**config.mk**
```make
export PLATFORM = ihp-sg13g2
export DESIGN_NAME = core8_cpu_oci_trace_collector
export DESIGN_NICKNAME = d
export VERILOG_FILES = /design/src/rtl/core8_cpu_oci_trace_collector.sv
export SDC_FILE = /design/constraint.sdc
export NUM_CORES = 1
export LEC_CHECK = 0
export BUFFER_PORTS_ARGS = -buffer_cell sg13g2_buf_2
export CORE_MARGIN = 24
export CORE_UTILIZATION = 25
export DETAILED_ROUTE_END_ITERATION = 7
export PLACE_DENSITY = 0.51
export SETUP_SLACK_MARGIN = 0.02
export SLEW_MARGIN = 5
export SYNTH_ARGS = -nofsm -noshare
export SYNTH_HDL_FRONTEND = slang
export SYNTH_SLANG_ARGS = --single-unit
```
**constraint.sdc**
```tcl
create_clock -name clk -period 3.1 [get_ports clk]
set_input_delay 0.155 -clock clk [delete_from_list [all_inputs] [get_ports clk]]
set_output_delay 0.155 -clock clk [all_outputs]
set_load 0.1 [all_outputs]
```
**src/rtl/core8_cpu_oci_trace_collector.sv**
```systemverilog
// OCI data-trace capture FIFO (FWFT) with overflow counting and end-of-test drain tracking.
// Optional timestamp column in the word MSBs is enabled by defining CORE8_OCI_TRACE_TS_EN.
module core8_cpu_oci_trace_collector #(
    parameter int DCT_W = 30,
    parameter int CNT_W = 4,
    parameter int DEPTH = 16,
    parameter int TS_W  = 16,
`ifdef CORE8_OCI_TRACE_TS_EN
    localparam int TSB   = TS_W,
`else
    localparam int TSB   = 0 * TS_W,
`endif
    localparam int W     = TSB + CNT_W + DCT_W,
    localparam int LVL_W = $clog2(DEPTH + 1)
) (
    input  logic             clk,
    input  logic             reset_n,
    input  logic [DCT_W-1:0] dct_buffer,
    input  logic [CNT_W-1:0] dct_count,
    input  logic             dct_push,
    input  logic             test_ending,
    output logic [W-1:0]     out_data,
    output logic             out_valid,
    input  logic             out_ready,
    output logic [LVL_W-1:0] fifo_level,
    output logic [15:0]      overflow_cnt,
    output logic             test_has_ended
);

    localparam int PTR_W = $clog2(DEPTH);

    typedef enum logic [1:0] {
        RUN   = 2'd0,
        DRAIN = 2'd1,
        DONE  = 2'd2
    } state_e;

    state_e           state_q;
    logic [LVL_W-1:0] level_q;
    logic [LVL_W-1:0] level_d;
    logic [PTR_W-1:0] wr_ptr_q;
    logic [PTR_W-1:0] rd_ptr_q;
    logic [15:0]      ovf_q;
    logic             ended_q;
    logic [W-1:0]     mem_q [DEPTH];
    logic [W-1:0]     word_in;

    logic full;
    logic push_req;
    logic push;
    logic pop;
    logic drop;

`ifdef CORE8_OCI_TRACE_TS_EN
    logic [TS_W-1:0] ts_q;

    always_ff @(posedge clk or negedge reset_n) begin
        if (!reset_n) begin
            ts_q <= '0;
        end else begin
            ts_q <= ts_q + TS_W'(1);
        end
    end

    assign word_in = {ts_q, dct_count, dct_buffer};
`else
    assign word_in = {dct_count, dct_buffer};
`endif

    // Full/empty come from the occupancy count, so pointers may simply wrap.
    assign full      = (level_q == LVL_W'(DEPTH));
    assign out_valid = (level_q != '0);
    assign pop       = out_valid & out_ready;
    assign push_req  = (state_q == RUN) & dct_push & (dct_count != '0);
    assign push      = push_req & (~full | pop);
    assign drop      = push_req & full & ~pop;
    assign level_d   = level_q + LVL_W'(push) - LVL_W'(pop);

    always_ff @(posedge clk or negedge reset_n) begin
        if (!reset_n) begin
            state_q  <= RUN;
            level_q  <= '0;
            wr_ptr_q <= '0;
            rd_ptr_q <= '0;
            ovf_q    <= '0;
            ended_q  <= 1'b0;
        end else begin
            level_q <= level_d;
            if (push) begin
                wr_ptr_q <= wr_ptr_q + PTR_W'(1);
            end
            if (pop) begin
                rd_ptr_q <= rd_ptr_q + PTR_W'(1);
            end
            if (drop && (ovf_q != 16'hFFFF)) begin
                ovf_q <= ovf_q + 16'd1;
            end
            unique case (state_q)
                RUN: begin
                    if (test_ending) begin
                        state_q <= DRAIN;
                    end
                end
                DRAIN: begin
                    if (level_d == '0) begin
                        state_q <= DONE;
                        ended_q <= 1'b1;
                    end
                end
                DONE: begin
                    ended_q <= 1'b1;
                end
                default: begin
                    state_q <= RUN;
                end
            endcase
        end
    end

    always_ff @(posedge clk) begin
        if (push) begin
            mem_q[wr_ptr_q] <= word_in;
        end
    end

    // Stale storage is masked so the empty head reads as zero after reset.
    assign out_data       = out_valid ? mem_q[rd_ptr_q] : '0;
    assign fifo_level     = level_q;
    assign overflow_cnt   = ovf_q;
    assign test_has_ended = ended_q;

endmodule

```
==> results of run 1 <==
## critical path, delay by kind of cell (launching register included)
kind	cells	cell delay, ns
and+or+nand+nor	3	1.02
buffers and inverters	3	0.65
DFF	1	0.23
## kinds of logic (layout without fill, tap and decap cells)
group	count (synthesis)	in the layout	share of synthesized area (%)
muxes	716	716	33.4
xor gates and xnor gates	20	20	0.592
buffers and inverters	209	457	5.61
AOI/OAI and AO/OA	20	20	0.414
other	1	544	0.0148
and+or+nand+nor	125	125	2.47
DFF	576	576	57.5
## worst paths after layout
check | from | endpoint | slack (ns)
hold reg to reg | overflow_cnt[4] | overflow_cnt[4] | 0.30
min in group asynchronous | reset_n | overflow_cnt[4] | 0.40
max in group asynchronous | reset_n | wr_ptr_q[2] | 1.88
hold / removal | dct_count[2] | mem_q[9][32] | 0.10
setup reg to reg | fifo_level[2] | mem_q[7][4] | 0.84
setup / recovery | fifo_level[2] | out_data[12] | 0.71
## layer usage
metal	wire length, µm	global-route usage, %	up-vias
Metal5	0	0	-
Metal4	534	0	0
Metal3	43400	8.50	98
Metal2	50100	12.0	6859
Metal1	-	-	7788
## layout by cell type (no fill, tap or decap), types with 4 or more instances in the layout
master / instances
and2_1: 39
tiehi: 544
dfrbpq_1: 576
xnor2_1: 12
or2_1: 6
nand3_1: 14
mux2_1: 546
and4_1: 6
nor3_2: 7
nand4_1: 4
a21oi_1: 7
nand2_1: 12
buf_1: 189
xor2_1: 8
mux4_1: 170
buf_4: 4
nor2_1: 18
buf_2: 126
inv_1: 7
o21ai_1: 8
buf_16: 97
dlygate4sd3_1: 32
## layout make-up
class                           count  area, µm²  area share (%)
Tie cell                          544       3950            6.83
Sequential cell                   576      28200            48.8
Multi-Input combinational cell    881      18100            31.3
Clock buffer                       97       4400            7.61
Timing Repair Buffer              352       3120            5.39
Inverter                            8       45.4          0.0785
## state kept, by name, summed over array words and instances (netlist names)
signal	flops
wr_ptr_q	4
mem_q	544
rd_ptr_q	4
fifo_level	5
overflow_cnt	16
test_has_ended	1
state_q	2
## power by group
group | total (mW) | switching, mW | internal (mW)
Sequential | 15.2 | 1.04 | 14.1
Combinational | 8.55 | 3.90 | 4.65
Clock | 6.85 | 2.30 | 4.54
Total | 30.6 | 7.24 | 23.3
## metrics by stage
stage / area [µm²] / worst slack [ns] / util (%) / std cells / hold slack, ns
floorplan: 53000 / 1.14 / - / 2210 / 0.252
global placement: 52900 / 0.634 / 27.3 / 2329 / 0.283
detailed placement: 52900 / 0.645 / 27.3 / 2329 / 0.298
CTS: 57800 / 0.509 / 29.8 / 2458 / 0.0512
global route: 57800 / 0.364 / 29.8 / 2458 / 0.0438
finish: 57800 / 0.707 / 29.8 / 2458 / 0.105
## timing repair
item                                    4_1_cts  5_1_grt
endpoints found under the setup margin        0        0
endpoints found under the hold margin        92        0
hold buffers                                 32        0
resized for setup                             0        0
==> impl_metrics.ini, run 1 <==
[outcome]
status = finished with violations
violations = max-fanout violations

[route]
drtPass1Iterations = 4
wl_mm = 93.9
drcViolationCount = 0
via_count = 14700
vias_per_cell = 6.00
wl_per_cell_um = 38.2
final_antenna_net_count = 0
drt_iter0_drc = 461

[sta]
drv_fanout = 1
fin_crit_ns = 2.39
relSlewSlack_pct = 70.9
tns_ns = 0
period_share_pct = 77.2
slew_violations = 0
hold_viol = 0
grt_setup_unrepaired = false
finalSetupViolCount = 0
fmax_ghz = 0.418
skew_ns = 0.0241
tightest_slew_ns = 0.730

[min_path]
hold_depth = 2
hold_class = in2reg

[die]
die_h_um = 491
die_area_um2 = 241000
fp.dieW_um = 491
rows = 116
start_util_pct = 25.3
taps = 0
ioPinCount = 96
core_region_area_um2 = 194000

[setup_path]
crit_top_cell = buf_1
crit_path_start_kind = flop
worstPathMaxFanout = 8
cp.arrival_ns = 2.24
worstPathRequired_ns = 2.94
worst_setup_path_end_kind = output port
reg2reg_depth = 8
path_class = reg2out
critPathMaxStageDelay_ns = 0.67
worst_path_max_delay_cell = nand2_1
path_cells = nor3_2 > nand2_1 > buf_1 > buf_1 > and2_1 > buf_2

[clocking]
htreeDepth = 4
cts_buffers = 89
cts_root_buf = buf_16
cts_sinks = 576
cts_buffer_depth = 3
cts_tree = built
postCtsSetupBuffers = 0
clk_latency_ns = 0.35
clk_pin_slew_ns = 0.03

[synth]
ys_ff_latch = 576
yosysUniqueCellTypes = 37
synth_top_area_share_pct = 57.5
synthFlopType = dfrbpq_1
yosysTopAreaCell = dfrbpq_1
yosysSeqAreaShare_pct = 57.5
yosys_warnings = 1
yosysMostFrequentCell = dfrbpq_1
netlist_instances = 1667
avgSynthCellArea_um2 = 29.4
synthTopCellsByCount = 576 x dfrbpq_1, 546 x mux2_1, 170 x mux4_1
netlist_area_um2 = 49100
ys_top_cells_by_area = dfrbpq_1 58%, mux2_1 20%, mux4_1 13%

[finish]
drive_gt1_share_pct = 9.80
fin_nets = 2491
num_antenna_cells = 0
fillCellCount = 12300
area_growth_pct = 17.8

[run]
drv_cap = 0

[placed_design]
port_buffers = 95
place_hpwl_mm = 69.6
gp_congestion = 0.481

[grt]
grt_max_degree = 17
grt_pass1_wl_mm = 139
grt-ovfl-total = 0
antenna_found_initial = 0
grt_usage_pct = 5.05
grt_pass1_vias = 16900

[pwr]
total_power_mw = 30.6
power_density_nw_per_um2 = 529
leakage_nw = 8890
vdd_ir_drop_max_mv = 8.05
Power figures use the tool's default switching activity.
==> run 2, diff against run 1 <==
Settings changed: PLACE_DENSITY 0.51 to 0.52.
Clock period 3.1 ns to 2.2 ns, I/O delays scaled along.
==> run 2 against run 1 <==
The flow still finishes with violations (max-fanout violations); register-to-register slack got worse by 0.58 ns; critical path depth increased by 1; via count increased by 0.17%; core utilization increased by 0.70 points; first-iteration DRC count increased by 9.8%; power increased by 46%; clock skew decreased by 0.012 ns; wire length increased by 0.46%; design area increased by 2.4%; combinational power increased by 58%; worst setup slack got worse by 0.51 ns; global-route usage about the same.
==> impl_metrics.ini, run 2 (synthesized netlist as in run 1, its figures left out) <==
[outcome]
status = finished with violations
violations = max-fanout violations

[setup_path]
cp_top_family = buffers and inverters
worst_path_max_delay_cell = mux4_1
path_cells = buf_8 > buf_2 > buf_1 > mux4_1 > mux4_1 > and2_1 > buf_16
crit_path_start_kind = flop
crit_cells = 7
crit_buf_inv = 4
cp.arrival_ns = 1.89
path_class = reg2out
worstReg2RegStart = fifo_level[2]
critPathMaxStageDelay_ns = 0.29
worstPathRequired_ns = 2.09
r2r_slack_ns = 0.26
worstPathMaxFanout = 7
worst_setup_path_end_kind = output port
reg2reg_depth = 7
critPathLaunch = rd_ptr_q[0]
crit_top_cell = mux4_1

[route]
wl_per_cell_um = 38.0
drtPass1Iterations = 4
vias_per_cell = 5.95
wl_mm = 94.4
via_count = 14800
drt_iter0_drc = 506
drcViolationCount = 0
metal4WireLength_um = 727
final_antenna_net_count = 0
wl_metal2_mm = 50.0
wl_metal3_mm = 43.7

[sta]
tightest_slew_ns = 0.661
finalSetupViolCount = 0
grt_setup_unrepaired = false
tns_ns = 0
relSlewSlack_pct = 73.6
period_share_pct = 91.0
skew_ns = 0.0117
hold_viol = 0
slew_violations = 0
fin_crit_ns = 2.00
fmax_ghz = 0.500
drv_fanout = 1

[clocking]
clk_latency_ns = 0.34
htreeDepth = 4
cts_root_buf = buf_16
cts_buffers = 90
clk_pin_slew_ns = 0.02
cts_sinks = 576
cts_tree = built
cts_buffer_depth = 3

[finish]
fin_nets = 2513
final_core_util_pct = 30.5
final_common_cell = dfrbpq_1
num_antenna_cells = 0
largest_reg_flops = 544
final_cells = 2481
area_growth_pct = 20.6
final_cell_mix = 576 x dfrbpq_1, 546 x mux2_1, 544 x tiehi
fillCellCount = 12200
drive_gt1_share_pct = 11.9
design_area_um2 = 59200
regMostFlops = mem_q

[die]
ioPinCount = 96
fp.dieW_um = 491
core_region_area_um2 = 194000
taps = 0
die_area_um2 = 241000
rows = 116
die_h_um = 491
start_util_pct = 25.3

[pwr]
power_density_nw_per_um2 = 754
leakage_nw = 8860
total_power_mw = 44.7
vdd_ir_drop_max_mv = 7.21

[placed_design]
port_buffers = 95
place_hpwl_mm = 70.1
gp_congestion = 0.479
placedCellCount = 2351
place_area_um2 = 54200

[grt]
grt_pass1_vias = 17000
antenna_found_initial = 0
grt_max_degree = 17
grt_usage_pct = 5.06
grt_pass1_wl_mm = 139
grt-ovfl-total = 0

[min_path]
min-delay-start = out_ready
hold_class = in2reg
hold_depth = 5

[run]
drv_cap = 0
run 2: changes by cell type in the layout (fill, tap and decap cells not counted):
| cell | previous run | this run |
|---|---|---|
| buf_1 | 189 | 158 |
| dlygate4sd3_1 | 32 | 31 |
| buf_4 | 4 | 10 |
| buf_8 | 1 | 15 |
| buf_2 | 126 | 137 |
| buf_16 | 97 | 121 |
run 2: repair_timing:
action	CTS	global route
endpoints found under the hold margin	72	0
hold buffers	31	0
setup endpoints to repair	0	10
gates resized for setup	0	7
setup buffers	0	0
run 2: where the power goes:
part           internal, mW  switching, mW
logic                  7.85           5.68
clock network          6.50           3.25
registers              19.9           1.47
run 2: final timing paths:
kind	end
min in group asynchronous	test_has_ended
max	out_data[1]
max in group asynchronous	wr_ptr_q[3]
min	fifo_level[1]
min reg2reg	wr_ptr_q[2]
max reg2reg	mem_q[8][31]
run 2: metal layers:
| layer | track usage, % | share of wire [%] |
|---|---|---|
| Metal5 | 0 | 0 |
| Metal4 | 0.00855 | 0.77 |
| Metal3 | 8.61 | 46 |
| Metal2 | 11.9 | 53 |
run 2: per-stage QoR:
stage	setup WS, ns	hold WS (ns)
after floorplan	0.281	0.207
final	0.199	0.145
after global placement	0.217	0.281
after CTS	0.0655	0.0361
after detailed placement	0.206	0.298
after global routing	0.0372	0.0597
run 2: tightest hold or removal path, stage by stage:
cell and delay, ns:
buf_2 0.09, inv_2 0.06, nand3_1 0.05, o21ai_1 0.07, xor2_1 0.06
run 2: layout make-up:
class,instances,area (µm²),area share (%)
tie,544,3950,6.67
inverter,8,45.4,0.0766
clock buffer,99,4470,7.55
sequential,576,28200,47.7
multi-input combinational,881,18100,30.6
timing repair buffer,373,4410,7.46
==> run 3, diff against run 2 <==
Settings changed: REMOVE_ABC_BUFFERS set to 1.
==> run 3 against run 2 <==
The run still ends with max-fanout violations unresolved; worst setup slack got worse by 0.039 ns; combinational power decreased by 3%; register-to-register slack got worse by 0.10 ns; critical path depth increased by 1; wire length increased by 4.8%; hold slack got worse by 0.10 ns; largest cell class unchanged; largest power group unchanged; highest routed layer is now Metal5.
==> impl_metrics.ini, run 3 (synthesized netlist as in run 1, its figures left out) <==
[clocking]
postCtsSetupBuffers = 0
cts_tree = built
clk_pin_slew_ns = 0.03
cts_buffer_depth = 3
htreeDepth = 4
cts_root_buf = buf_16
cts_sinks = 576
clk_latency_ns = 0.34
cts_buffers = 89

[finish]
drive_gt1_share_pct = 12.7
fin_nets = 2522
final_core_util_pct = 30.4
largest_reg_flops = 544
area_growth_pct = 20.3
final_cell_mix = 575 x dfrbpq_1, 546 x mux2_1, 544 x tiehi
design_area_um2 = 59000
final_cells = 2489
num_antenna_cells = 0
final_common_cell = dfrbpq_1
regMostFlops = mem_q

[setup_path]
worst_path_max_delay_cell = nand4_1
cp.arrival_ns = 2.25
worst_setup_path_end_kind = flop
path_cells = nor3_2 > nand4_1 > and2_1 > nand3b_1 > nor2_1 > buf_2 > buf_1 > mux2_1
crit_path_start_kind = flop
worstPathRequired_ns = 2.41
path_class = reg2reg
worstPathMaxFanout = 8
critPathMaxStageDelay_ns = 0.41

[grt]
grt_pass1_wl_mm = 145
grt_usage_pct = 5.30
grt_pass1_vias = 17100
grt_max_degree = 17
grt-ovfl-total = 0
antenna_found_initial = 1

[die]
rows = 116
core_region_area_um2 = 194000
fp.dieW_um = 491
ioPinCount = 96
start_util_pct = 25.3
die_h_um = 491
die_area_um2 = 241000
taps = 0

[route]
drt_iter0_drc = 434
final_antenna_net_count = 0
wl_mm = 98.9
via_count = 14900
vias_per_cell = 6.00
drcViolationCount = 0
drtPass1Iterations = 4
wl_per_cell_um = 39.8

[run]
drv_cap = 0

[sta]
relSlewSlack_pct = 82.4
fmax_ghz = 0.490
fin_crit_ns = 2.04
tns_ns = 0
period_share_pct = 92.8
grt_setup_unrepaired = true
slew_violations = 0
tightest_slew_ns = 0.441
skew_ns = 0.00748
finalSetupViolCount = 0
hold_viol = 0
drv_fanout = 1
whs_ns = 0.0436

[placed_design]
port_buffers = 95
place_area_um2 = 54100
placedCellCount = 2362
gp_congestion = 0.483
place_hpwl_mm = 74.0

[pwr]
leakage_nw = 8860
power_density_nw_per_um2 = 749
vdd_ir_drop_max_mv = 13.8

[min_path]
hold_class = in2reg

[outcome]
violations = max-fanout violations
status = finished with violations
## run 3: cell count changes in the layout (fill, tap and decap cells not counted), sizes merged
| cell | before | now |
|---|---|---|
| dlygate4sd3 | 31 | 30 |
| buf | 441 | 450 |
## run 3: cell type report
type	count	area, µm²
fill	12200	135000
tie	544	3950
sequential	576	28200
clock buffer	97	4400
timing repair buffer	383	4320
multi-input combinational	881	18100
inverter	8	45.4
## run 3: power breakdown
group	switching [mW]	internal, mW	total, mW
sequential	1.49	19.9	21.4
clock	3.26	6.40	9.66
combinational	5.68	7.47	13.1
total	10.4	33.8	44.2
## run 3: metrics by stage
step                setup slack [ns]  total power [mW]
floorplan                      -3.15              31.3
global placement               0.185              34.6
detailed placement             0.192              34.9
CTS                           0.0232              44.6
global route                  0.0160              45.9
finish                         0.159              44.2
## run 3: final timing paths
path,startpoint,cells past startpoint,slack (ns),endpoint
worst min register to register,wr_ptr_q[2],1,0.29,wr_ptr_q[2]
worst min-delay path,dct_count[3],2,0.04,mem_q[11][33]
worst max register to register,fifo_level[2],8,0.16,mem_q[10][1]
max in group asynchronous,reset_n,4,1.32,rd_ptr_q[0]
min in group asynchronous,reset_n,2,0.35,overflow_cnt[10]
worst max-delay path,fifo_level[2],8,0.16,mem_q[10][1]
## run 3: per-layer routing
metal / global-route usage, % / wire (µm)
Metal2: 12.3 / 51800
Metal3: 9.14 / 46600
Metal4: 0 / 539
Metal5: 0 / 11
## run 3: timing repair
| action | CTS | global route |
|---|---|---|
| hold buffers | 30 | 0 |
| resized for setup | 1 | 5 |
| endpoints found under the setup margin | 2 | 16 |
| endpoints found under the hold margin | 69 | 0 |
## run 3: critical path, delay by kind of cell (launching register included)
kind	cells	cell delay, ns
and+or+nand+nor	5	1.14
buffers and inverters	2	0.37
DFF	1	0.22
muxes	1	0.18
